**src/rtl/xgmm_writer.sv**
```systemverilog
// Moves words from the pattern and attribute FIFOs into video memory, one write
// at a time, alternating between sources when both have data waiting.
module xgmm_writer #(
    parameter int P_IDX_W = 4,
    parameter int A_IDX_W = 2
) (
    input  logic        clk_sys,
    input  logic        rst_n,
    input  logic        p_empty,
    input  logic        a_empty,
    input  logic [15:0] p_data,
    input  logic [15:0] a_data,
    input  logic [11:0] par,
    input  logic [12:0] aar,
    output logic        p_pop,
    output logic        a_pop,
    output logic        mem_req,
    input  logic        mem_gnt,
    output logic        mem_sel,
    output logic [15:0] mem_addr,
    output logic [15:0] mem_wdata,
    output logic        busy
);

    typedef enum logic [1:0] {
        IDLE,
        POP,
        CAPT,
        WRITE
    } state_t;

    state_t              state, state_nxt;
    logic                pick_q, pick_nxt;   // 1 = attribute source
    logic                last_attr;
    logic [P_IDX_W-1:0]  p_idx;
    logic [A_IDX_W-1:0]  a_idx;
    logic                p_empty_q, a_empty_q;
    logic                p_clr, a_clr;
    logic [15:0]         p_addr, a_addr;

    assign p_clr  = p_empty & ~p_empty_q;
    assign a_clr  = a_empty & ~a_empty_q;
    assign p_addr = 16'({par, p_idx});
    assign a_addr = 16'({1'b0, aar, a_idx});
    assign busy   = (state != IDLE);

    // NOTE: every output of a combinational block gets a default first so no path infers a latch.
    always_comb begin
        state_nxt = state;
        pick_nxt  = pick_q;
        p_pop     = 1'b0;
        a_pop     = 1'b0;
        mem_req   = 1'b0;
        case (state)
            IDLE: begin
                if (!p_empty || !a_empty) begin
                    state_nxt = POP;
                    pick_nxt  = (!p_empty && !a_empty) ? ~last_attr : p_empty;
                end
            end
            POP: begin
                p_pop     = ~pick_q & ~p_empty;
                a_pop     =  pick_q & ~a_empty;
                state_nxt = CAPT;
            end
            CAPT: begin
                state_nxt = WRITE;
            end
            WRITE: begin
                mem_req = 1'b1;
                if (mem_gnt) begin
                    state_nxt = IDLE;
                end
            end
            default: state_nxt = IDLE;
        endcase
    end

    // NOTE: state registers use non-blocking assignments so every flop samples pre-edge values.
    always_ff @(posedge clk_sys) begin
        if (!rst_n) begin
            state     <= IDLE;
            pick_q    <= 1'b0;
            last_attr <= 1'b1;
            p_idx     <= '0;
            a_idx     <= '0;
            p_empty_q <= 1'b1;
            a_empty_q <= 1'b1;
            mem_sel   <= 1'b0;
            mem_addr  <= '0;
            mem_wdata <= '0;
        end else begin
            state     <= state_nxt;
            pick_q    <= pick_nxt;
            p_empty_q <= p_empty;
            a_empty_q <= a_empty;

            // Address is frozen here so later par/aar writes cannot disturb this word.
            if (state == POP) begin
                mem_sel  <= pick_q;
                mem_addr <= pick_q ? a_addr : p_addr;
            end
            if (state == CAPT) begin
                mem_wdata <= mem_sel ? a_data : p_data;
            end
            if (state == WRITE && mem_gnt) begin
                last_attr <= mem_sel;
            end

            // A FIFO draining restarts its index; that wins over a same-cycle pop.
            if (p_clr) begin
                p_idx <= '0;
            end else if (p_pop) begin
                p_idx <= p_idx + 1'b1;
            end
            if (a_clr) begin
                a_idx <= '0;
            end else if (a_pop) begin
                a_idx <= a_idx + 1'b1;
            end
        end
    end

endmodule

```
**config.mk**
```make
export PLATFORM = asap7
export DESIGN_NAME = xgmm_writer
export DESIGN_NICKNAME = d
export VERILOG_FILES = /design/src/rtl/xgmm_writer.sv
export SDC_FILE = /design/constraint.sdc
export NUM_CORES = 1
export LEC_CHECK = 0
export BUFFER_PORTS_ARGS = -buffer_cell BUFx2_ASAP7_75t_R
export CELL_PAD_IN_SITES_DETAIL_PLACEMENT = 0
export CELL_PAD_IN_SITES_GLOBAL_PLACEMENT = 2
export CORE_MARGIN = 1
export CORE_UTILIZATION = 32
export CORNER = BC
export CTS_CLUSTER_SIZE = 24
export DETAILED_ROUTE_END_ITERATION = 6
export PLACE_DENSITY_LB_ADDON = 0.2
export SETUP_SLACK_MARGIN = 40.0
export SLEW_MARGIN = 0
export SYNTH_ARGS = -nofsm -noshare
export SYNTH_HDL_FRONTEND = slang
export SYNTH_SLANG_ARGS = --single-unit
```
**constraint.sdc**
```tcl
# times in ps, capacitances in fF
create_clock -name clk_sys -period 460 [get_ports clk_sys]
set_input_delay 23 -clock clk_sys [delete_from_list [all_inputs] [get_ports clk_sys]]
set_output_delay 23 -clock clk_sys [all_outputs]
set_load 1 [all_outputs]
```
==> metrics.md, run 1 <==
| Metric | Value |
|---|---|
| Hold Path Depth | 3 |
| Clock root buffer | BUFx2 |
| Async S/R FF share, synth | 0% |
| CP arrival | 243 ps |
| RD Place Congestion | 0.508 |
| Total number of vias | 2,661 |
| Synth Register Bits | 45 |
| GR Overflow Total | 0 |
| CTS tree | done |
| CP Depth | 3 |
| GRT Total Usage | 6.39% |
| Core area | 101 um2 |
| Share of layout cells above drive strength 1 | 52.1% |
| Synth Flop Type | DFFHQNx1 |
| # rows | 37 |
| Slew Limit Headroom | 54.1% |
| Largest cells by area after synthesis | DFFHQNx1 39%, AO21x1 17%, OA211x2 12% |
| Max frequency | 3760 MHz |
| WL/cell | 1.78 um |
| Top-count cell post-synth | AO21x1 |
| Final WL | 779 um |
| Worst-Skew Late Latency | 42 ps |
| Slew Viols, Final | 0 |
| CTS Buf Count | 5 |
| Min Tclk post-route | 266 ps |
| Top cell type's share of synthesized area | 39.2% |
| Final Skew | 4.02 ps |
| Post-cts sizing count | 0 |
| Syn_nets | 340 |
| CP Data Required Time | 437 ps |
| DR DRC count | 0 |
| Clk pwr share | 22.9% |
| Max Used Layer | M5 |
| RSZ-0062 raised after global routing | false |
| Critical Path Fanout Max | 26 |
| CP Capture Type | primary output |
| I/O pin count | 99 |
| Crit-path leading delay family | flip-flops |
| Clock sinks | 45 |
| Largest net degree at the start of global routing | 43 |
| Initial drt markers | 61 |
| Status | complete, no violations |
| Via-to-Cell Ratio | 6.09 |
| Worst Tran Pin Value | 147 ps |
| Worst setup margin | 194 ps |
| Worst r2r src | state[1] |
| Post-synthesis sequential area ratio | 39.2% |
| CP Class | reg2out |
| Startpoint Class | register |
| Switching Fraction | 28.8% |
| Setup Viol. Count Final | 0 |
| Final HPWL from detailed placement | 562 um |
| Synth-to-Final Area Change | 24.2% |
| CP bufs+invs | 2 |
| Sequential power share | 48.7% |
| Leakage | 25.5 nW |
| Wl on M2 | 326 um |
| Synth Instances | 278 |
| WL M3 | 329 um |
| Post-synth top area cell | DFFHQNx1 |
| Post-synthesis cell type count | 25 |
| Die Y | 12.2 um |
| Hold path startpoint | p_empty |
| Final #Nets | 424 |
| Clk buf depth | 2 |
| Commonest cells in the netlist | 64 x AO21x1, 45 x DFFHQNx1, 40 x INVx1 |
| Slowest stage cell, crit path | DFFHQNx1 |
| Hold Vio Cnt, Final | 0 |
| Die area | 149 um2 |
| Hold bufs inserted after CTS | 1 |
| Gate power share | 28.4% |
| Net switching power figure | 105 uW |
| Internal power | 260 uW |
| Max-cap violations | 0 |
| Chip Width | 12.2 um |
| First-pass GRT wire length | 1220 um |
| Remaining antenna violation count after routing | 0 |
| Setup bufs post-CTS | 0 |
| Mean Syn Cell Area | 0.120 um2 |
| R2r setup slk | 200 ps |
| CTS H-tree lvls | 2 |
| Clock-pin slew on the worst setup and hold paths | 33 ps |
| Maximum vdd drop | 1.94 mV |
| Setup TNS Final | 0 ps |
| Power per cell area | 8790 nW/um2 |
| Reg2Reg Depth | 3 |
| Crit. Startpoint | state[0] |
| Vias in the first global route | 2,648 |
| CP peak stage delay | 96 ps |
| Initial Util | 33.0% |
| Netlist Area Pre-Place | 33.4 um2 |
| TritonRoute pass-1 iters | 3 |
| Worst path cell trace | INVx3 > AND4x2 > BUFx2 |
| Final period util | 57.8% |
| Yosys warning total | 1 |
| I/O Buffers | 98 |
| Post-placement setup slack | 199 ps |
| Type of the tightest min-delay check | in2reg |
| ANT cells | 0 |
| M4 wire len | 80 um |
[state kept, by name (all words and copies together), names as in the netlist]
| signal | cells |
|---|---|
| mem_sel | 1 |
| pick_q | 1 |
| p_empty_q | 1 |
| mem_wdata | 16 |
| mem_addr | 16 |
| last_attr | 1 |
| state | 2 |
| a_empty_q | 1 |
| p_idx | 4 |
| a_idx | 2 |
[layer usage]
metal  GRT usage (%)  vias to the layer above
M7                 0                        -
M3              11.7                      147
M5              2.40                        0
M2              14.5                     1360
M6                 0                        0
M1                 -                     1098
M4              2.94                       56
[worst reg2reg max path, stage delays in order, from the launching register on]
cell,delay [ps]
DFFHQNx1,99
INVx2,53
NAND2x1,62
OA211x2,38
[stage by stage]
step           power [mW]  util [%]  hold slack (ps)  cell area (um2)  cells
2_1_floorplan       0.262         -             28.0             33.4    278
3_3_place_gp        0.288      40.1             43.2             40.7    428
3_5_place_dp        0.288      40.1             43.7             40.7    428
4_1_cts             0.367      40.9             2.93             41.5    437
5_1_grt             0.377      40.9             3.74             41.5    437
6_report            0.365      40.9             2.70             41.5    437
[final cells by class]
cell class	count	area, um2
Clock inverter	2	0.146
Sequential cell	45	13.1
Tap cell	74	2.16
Inverter	44	2.01
Timing Repair Buffer	99	7.22
Clock buffer	6	0.598
Fill cell	567	59.9
Multi-Input combinational cell	167	16.3
[power by group through the flow]
stage | combinational [mW] | clock, mW | sequential (mW)
6_report | 0.104 | 0.0835 | 0.178
5_1_grt | 0.110 | 0.0881 | 0.179
4_1_cts | 0.105 | 0.0845 | 0.178
3_5_place_dp | 0.104 | 0 | 0.184
3_3_place_gp | 0.104 | 0 | 0.184
2_1_floorplan | 0.0867 | 0 | 0.176
[cell families after synthesis]
kind of cell	synth area share, %
flip-flops	39.2
buffers and inverters	12.1
AND/OR/NAND/NOR	16.4
AO/OA/AOI/OAI	30.8
XOR/XNOR	1.44
[worst paths after layout]
check,end
setup reg to reg,mem_wdata[11]
hold / removal,p_empty_q
hold reg to reg,last_attr
setup / recovery,p_pop
[layout by cell type (no fill, tap or decap), drive strengths merged]
cell / n
INV: 46
NOR2: 3
OR2: 2
AND2: 30
OR5: 3
OAI21: 2
BUF: 105
AO21: 64
OA21: 6
XNOR2: 1
NAND2: 10
DFFHQN: 45
OA211: 33
XOR2: 2
AND4: 5
AND3: 4
OR3: 2
(Power assumes the default switching activity.)
==> run 2, diff against run 1 <==
--- a/config.mk
+++ b/config.mk
@@ -9,7 +9,7 @@
 export CELL_PAD_IN_SITES_DETAIL_PLACEMENT = 0
 export CELL_PAD_IN_SITES_GLOBAL_PLACEMENT = 2
 export CORE_MARGIN = 1
-export CORE_UTILIZATION = 32
+export CORE_UTILIZATION = 30
 export CORNER = BC
 export CTS_CLUSTER_SIZE = 24
 export DETAILED_ROUTE_END_ITERATION = 6
==> constraint.sdc (replaced) <==
# times in ps, capacitances in fF
create_clock -name clk_sys -period 248 [get_ports clk_sys]
set_input_delay 12.4 -clock clk_sys [delete_from_list [all_inputs] [get_ports clk_sys]]
set_output_delay 12.4 -clock clk_sys [all_outputs]
set_load 1 [all_outputs]
==> run 2 against run 1 <==
  * Sequential power up 80%
  * Clock power grew 56%
  * Clock skew is 0.074 ps higher
  * Count of clock-buffer cells in the layout up 2
  * Worst setup slack got worse by 140 ps
  * Combinational power is 100% higher
  * Via count up 4.3%
  * Non-clock buffer count grew 19
  * Sequential cell count did not move
==> metrics.md, run 2 (synthesis gave the netlist of run 1 again) <==
| Metric | Value |
|---|---|
| Reg2Reg Depth | 4 (+1) |
| Vias in the first global route | 2,670 (+0.83%) |
| Largest net degree at the start of global routing | 43 (unchanged) |
| Power per cell area | 15,400 nW/um2 (+75%) |
| Slew Viols, Final | 0 (unchanged) |
| Final HPWL from detailed placement | 571 um (+1.5%) |
| Synth-to-Final Area Change | 28.2% |
| RSZ-0062 raised after global routing | false |
| Final period util | 78.9% |
| Fill count | 566 (-0.18%) |
| CTS H-tree lvls | 2 (unchanged) |
| R2r setup slk | 70 ps (-130 ps) |
| Hold Path Depth | 3 (unchanged) |
| Worst Tran Pin Value | 98.6 ps (-48.2 ps) |
| Min Tclk post-route | 196 ps |
| Max frequency | 5110 MHz |
| Leakage | 26.4 nW (+3.2%) |
| TritonRoute pass-1 iters | 4 (+1) |
| CTS Buf Count | 5 (unchanged) |
| # rows | 38 (+2.7%) |
| GRT Total Usage | 6.50% (+0.12 points) |
| Clk buf depth | 2 (unchanged) |
| Register area | 13.1 um2 (unchanged) |
| Initial Util | 30.9% (-2.0 points) |
| Clock root buffer | BUFx2 |
| GR Util M4 | 2.84% (-0.11 points) |
| Type of the tightest min-delay check | in2reg |
| Initial drt markers | 104 (+70%) |
| Setup Viol. Count Final | 0 (unchanged) |
| Startpoint Class | register |
| Clock-pin slew on the worst setup and hold paths | 29 ps (-4 ps) |
| CP Data Required Time | 236 ps (-201 ps) |
| I/O pin count | 99 (unchanged) |
| Final Skew | 4.10 ps (+0.0739 ps) |
| Total number of vias | 2,776 (+4.3%) |
| Grt M2 use | 14.4% (-0.090 points) |
| Worst-Skew Late Latency | 41 ps (about the same) |
| GRT M3 Usage | 11.7% (about the same) |
| DR DRC count | 0 (unchanged) |
| Hold Path Sink | mem_wdata[1] |
| Clock sinks | 45 (unchanged) |
| Final #Nets | 443 (+4.5%) |
| I/O Buffers | 98 (unchanged) |
| Setup TNS Final | 0 ps (unchanged) |
| CP Capture Type | primary output |
| Commonest non-fill, non-tap cell in the layout | BUFx2 |
| Status | complete, no violations |
| Via-to-Cell Ratio | 6.06 (-0.46%) |
| GRT Max-Usage Layer | M2 |
| CP arrival | 183 ps (-60 ps) |
| Top Registers | mem_addr (16), mem_wdata (16), p_idx (4) |
| Worst r2r src | pick_q |
| Die Y | 12.6 um (+2.7%) |
| Overall power | 659 uW (+81%) |
| Most frequent cells in the layout | 123 x BUFx2, 64 x AO21x1, 45 x DFFHQNx1 |
| Critical Path Fanout Max | 20 (-23%) |
| Maximum vdd drop | 4.19 mV (+120%) |
| ANT cells | 0 (unchanged) |
| Placed cell area | 41.0 um2 (+0.79%) |
| Hold Vio Cnt, Final | 0 (unchanged) |
| Die area | 158 um2 (+5.6%) |
| Area occupied by multi-input gates | 16.3 um2 (unchanged) |
| Final WL | 830 um (+6.5%) |
| RD Place Congestion | 0.519 (+2.2%) |
| First-pass GRT wire length | 1330 um (+8.7%) |
| Core area | 108 um2 (+6.5%) |
| Hold path startpoint | a_data[1] |
| Remaining antenna violation count after routing | 0 (unchanged) |
| Share of layout cells above drive strength 1 | 54.5% (+2.4 points) |
| Max-cap violations | 0 (unchanged) |
| CTS tree | done |
| Slew Limit Headroom | 69.2% (+15 points) |
| Chip Width | 12.6 um (+2.7%) |
| R2r endpoint | p_idx[3] |
| Finished Cell Area | 42.9 um2 (+3.2%) |
| CP Class | reg2out |
| WL/cell | 1.81 um (+1.7%) |
| GR Overflow Total | 0 (unchanged) |
[run 2: cell count changes in the layout (fill, tap and decap cells not counted)]
cell,delta
BUFx3,+3
INVx2,-1
BUFx12,-1
INVx3,-1
BUFx2,+19
[run 2: worst max-delay path, stage by stage, from the launching register on]
cell and delay, ps:
DFFHQNx1 62, INVx3 32, AND4x2 34, BUFx2 15
[run 2: power breakdown]
part           switching [mW]  internal (mW)
combinational          0.0897          0.120
sequential             0.0128          0.307
clock                  0.0868         0.0427
[run 2: timing repair]
action / 4_1_cts / 5_1_grt
endpoints found under the setup margin: 0 / 1
resized for setup: 0 / 1
hold buffers: 5 / 12
hold endpoints to repair: 6 / 12
setup buffers: 0 / 0
[run 2: metrics by stage]
| stage | worst slack [ps] | instances | hold WS, ps | utilization [%] |
|---|---|---|---|---|
| detailed placement | 61.1 | 433 | 35.0 | 38.0 |
| global placement | 62.5 | 433 | 35.4 | 38.0 |
| CTS | 41.4 | 446 | 0.0222 | 38.8 |
| finish | 52.4 | 458 | 1.88 | 39.7 |
| floorplan | 91.1 | 278 | 17.4 | - |
| global route | 41.6 | 458 | 0.0706 | 39.7 |
[run 2: final cells by class]
| class | count | area share, % |
|---|---|---|
| Clock buffer | 8 | 1.36 |
| Inverter | 44 | 4.73 |
| Multi-Input combinational cell | 167 | 37.9 |
| Sequential cell | 45 | 30.6 |
| Tap cell | 76 | 5.17 |
| Timing Repair Buffer | 118 | 20.2 |
[run 2: worst max-delay path by stage]
| stage | start | cells past startpoint | endpoint | slack, ps |
|---|---|---|---|---|
| 2_1_floorplan | pick_q | 6 | p_idx[3] | 91 |
| 5_1_grt | mem_sel | 2 | mem_sel | 42 |
| 3_5_place_dp | pick_q | 4 | p_idx[3] | 61 |
| 3_3_place_gp | pick_q | 4 | p_idx[3] | 62 |
| 6_report | pick_q | 3 | a_pop | 52 |
| 4_1_cts | pick_q | 3 | a_pop | 41 |
[run 2: per-layer routing]
layer / part of all wire [%] / vias up / wire (um)
M7: 0 / - / 0
M6: 0 / 0 / 0
M5: 6.7 / 0 / 56
M4: 9.5 / 59 / 79
M3: 43 / 158 / 356
M2: 41 / 1423 / 338
M1: - / 1136 / -
==> run 3, diff against run 2 <==
--- a/config.mk
+++ b/config.mk
@@ -5,6 +5,7 @@
 export SDC_FILE = /design/constraint.sdc
 export NUM_CORES = 1
 export LEC_CHECK = 0
+export ABC_AREA = 1
 export BUFFER_PORTS_ARGS = -buffer_cell BUFx2_ASAP7_75t_R
 export CELL_PAD_IN_SITES_DETAIL_PLACEMENT = 0
 export CELL_PAD_IN_SITES_GLOBAL_PLACEMENT = 2
==> constraint.sdc (replaced) <==
# times in ps, capacitances in fF
create_clock -name clk_sys -period 190 [get_ports clk_sys]
set_input_delay 9.5 -clock clk_sys [delete_from_list [all_inputs] [get_ports clk_sys]]
set_output_delay 9.5 -clock clk_sys [all_outputs]
set_load 1 [all_outputs]
==> run 3 against run 2 <==
  * Critical path depth up 2
  * Synthesized area up 3.3%
  * Clock skew down 1.0 ps
  * Cell count up 19%
  * Critical path type unchanged
==> metrics.md, run 3 <==
| Metric | Value |
|---|---|
| Status | complete, no violations |
| CP Capture Type | primary output |
| Min Tclk post-route | 162 ps |
| TritonRoute pass-1 iters | 2 (-2) |
| Largest cells by area after synthesis | DFFHQNx1 38%, OA21x2 17%, AO21x1 9.9% |
| Most frequent cells in the layout | 161 x BUFx2, 59 x OA21x2, 42 x INVx1, 42 x DFFHQNx1, 39 x AO21x1 |
| Chip Width | 12.7 um (+1.4%) |
| Critical Path Fanout Max | 3 (-85%) |
| Commonest non-fill, non-tap cell in the layout | BUFx2 |
| Synth Instances | 287 (+3.2%) |
| ANT cells | 0 (unchanged) |
| Clock sinks | 45 (unchanged) |
| Post-placement setup slack | 24.8 ps (-36.4 ps) |
| Syn_nets | 349 (+2.6%) |
| Initial Util | 30.7% (-0.28 points) |
| Hold Vio Cnt, Final | 0 (unchanged) |
| Mean Syn Cell Area | 0.120 um2 (about the same) |
| Yosys warning total | 1 (unchanged) |
| Synth Register Bits | 45 (unchanged) |
| Leakage | 34.0 nW (+29%) |
| Synth-to-Final Area Change | 48.6% |
| Reg2Reg Depth | 7 (+3) |
| Synth Flop Type | DFFHQNx1 |
| Power per cell area | 19,500 nW/um2 (+27%) |
| Fraction of the mapped netlist area in adder cells | 0% (unchanged) |
| R2r endpoint | mem_wdata[1] |
| Largest net degree at the start of global routing | 23 (-47%) |
| CTS H-tree lvls | 2 (unchanged) |
| M4 wire len | 74 um (-6.3%) |
| Area share of and/or/nand/nor cells after synthesis | 17.0% (+0.62 points) |
| DR DRC count | 0 (unchanged) |
| Post-synth top area cell | DFFHQNx1 |
| Worst-Skew Late Latency | 44 ps (+3 ps) |
| Setup TNS Final | 0 ps (unchanged) |
| Slew Viols, Final | 0 (unchanged) |
| Type of the tightest min-delay check | in2reg |
| Die area | 162 um2 (+2.7%) |
| Startpoint Class | register |
| Clk buf depth | 2 (unchanged) |
| Max frequency | 6180 MHz |
| RD Place Congestion | 0.512 (-1.4%) |
| Via-to-Cell Ratio | 5.49 (-9.5%) |
| I/O Buffers | 98 (unchanged) |
| CP peak stage delay | 51 ps (-10 ps) |
| Remaining antenna violation count after routing | 0 (unchanged) |
| WL M3 | 373 um (+4.8%) |
| Top cell type's share of synthesized area | 38.0% (-1.2 points) |
| I/O pin count | 99 (unchanged) |
| Clock-pin slew on the worst setup and hold paths | 22 ps (-7 ps) |
| Final WL | 861 um (+3.7%) |
| Fraction of the mapped netlist area in compound gates | 33.4% (+2.6 points) |
| Top-count cell post-synth | OA21x2 |
| Share of layout cells above drive strength 1 | 65.5% (+11 points) |
| Worst r2r src | state[0] |
| GR Overflow Total | 0 (unchanged) |
| Final HPWL from detailed placement | 591 um (+3.5%) |
| First-pass GRT wire length | 1390 um (+4.8%) |
| Netlist Area Pre-Place | 34.5 um2 (+3.3%) |
| Max-cap violations | 0 (unchanged) |
| RSZ-0062 raised after global routing | true |
| Total number of vias | 2,984 (+7.5%) |
| R2r setup slk | 30 ps (-40 ps) |
| Async S/R FF share, synth | 0% (unchanged) |
| Top Registers | mem_addr (16), mem_wdata (16), p_idx (4) |
| Largest family of logic cells by synthesized area | compound AO/OA/AOI/OAI gates |
| CTS tree | done |
| CTS Buf Count | 5 (unchanged) |
| Core area | 113 um2 (+4.2%) |
| Post-synthesis cell type count | 24 (-4.0%) |
| Vias in the first global route | 3,048 (+14%) |
| Worst path cell trace | BUFx6f > INVx5 > NAND2x2 > NOR2x2 > BUFx3 |
| Crit. Startpoint | state[0] |
| Die Y | 12.7 um (+1.4%) |
| GRT Total Usage | 6.72% (+0.21 points) |
| Final #Nets | 527 (+19%) |
| CP Data Required Time | 181 ps (-55 ps) |
| Slowest stage cell, crit path | DFFHQNx2 |
| Initial drt markers | 28 (-73%) |
| Clock root buffer | BUFx4 |
| Overall power | 1.00 mW (+52%) |
| WL/cell | 1.58 um (-13%) |
| Wl on M2 | 362 um (+7.1%) |
| CP arrival | 152 ps (-31 ps) |
| Post-synthesis xor/xnor area fraction | 0.465% (-0.97 points) |
| Final period util | 85.2% |
| Fill count | 629 (+11%) |
| CP Class | reg2out |
| Worst setup margin | 28.1 ps (-24.3 ps) |
| Setup Viol. Count Final | 0 (unchanged) |
| Worst Tran Pin Value | 49.8 ps (-48.8 ps) |
| Post-synthesis sequential area ratio | 38.0% (-1.2 points) |
| Maximum vdd drop | 6.42 mV (+53%) |
| Final Skew | 3.09 ps (-1.01 ps) |
| Slew Limit Headroom | 84.4% (+15 points) |
| Hold Slack | 0.658 ps (-1.23 ps) |
| Worst setup path endpoint | p_pop |
| Util after Layout | 45.6% (+5.9 points) |
| Commonest cells in the netlist | 59 x OA21x2, 45 x DFFHQNx1, 42 x INVx1 |
| # rows | 39 (+2.6%) |
==> run 3: what timing repair did <==
action | in CTS | in global routing
hold buffers | 65 | 0
cloned | 2 | 1
pin swaps | 11 | 23
setup buffers | 12 | 4
hold endpoints to repair | 40 | 0
endpoints found under the setup margin | 38 | 39
gates resized for setup | 15 | 10
==> run 3: per-stage QoR <==
step                instances  cell area, um2
finish                    544            51.3
floorplan                 287            34.5
global placement          452            42.9
detailed placement        452            42.9
CTS                       539            50.6
global route              544            51.3
==> run 3: final cells by class <==
cell class / instances / area (um2) / area share [%]
multi-input combinational: 178 / 17.6 / 34.3
tap: 78 / 2.27 / 4.43
timing repair buffer: 188 / 15.1 / 29.4
sequential: 45 / 13.2 / 25.7
clock buffer: 8 / 0.977 / 1.90
inverter: 47 / 2.25 / 4.38
==> run 3: per-layer routing <==
metal  global-route usage (%)  part of all wire (%)  vias up
M2                       14.9                    42     1502
M7                          0                     0        -
M1                          -                     -     1273
M4                       2.73                   8.6       51
M6                          0                     0        0
M3                       12.4                    43      158
M5                       3.15                   5.8        0
==> run 3: how the worst min path moves through the flow <==
stage | from | end | depth (start not counted)
after global placement | p_empty | p_empty_q | 3
after floorplan | p_empty | p_empty_q | 2
final | aar[1] | mem_addr[3] | 4
after detailed placement | p_empty | p_empty_q | 3
after global routing | aar[12] | mem_addr[14] | 4
after CTS | aar[1] | mem_addr[3] | 4
==> run 3: cells by family (layout without fill, tap and decap cells) <==
group	after synthesis	in the layout
AO/OA/AOI/OAI	116	116
XOR/XNOR	1	1
AND/OR/NAND/NOR	61	61
flip-flops	45	45
buffers and inverters	64	243
==> run 3: report_power, final <==
part           internal (mW)  leakage, nW  switching (mW)
clock                  0.124        0.783           0.124
combinational          0.201         25.9           0.139
sequential             0.403         7.35          0.0123
total                  0.728         34.0           0.274
==> run 3: critical path: cells and delay by family (launching register included) <==
kind,cells,cell delay (ps)
flip-flops,1,51
AND/OR/NAND/NOR,2,20
buffers and inverters,3,36
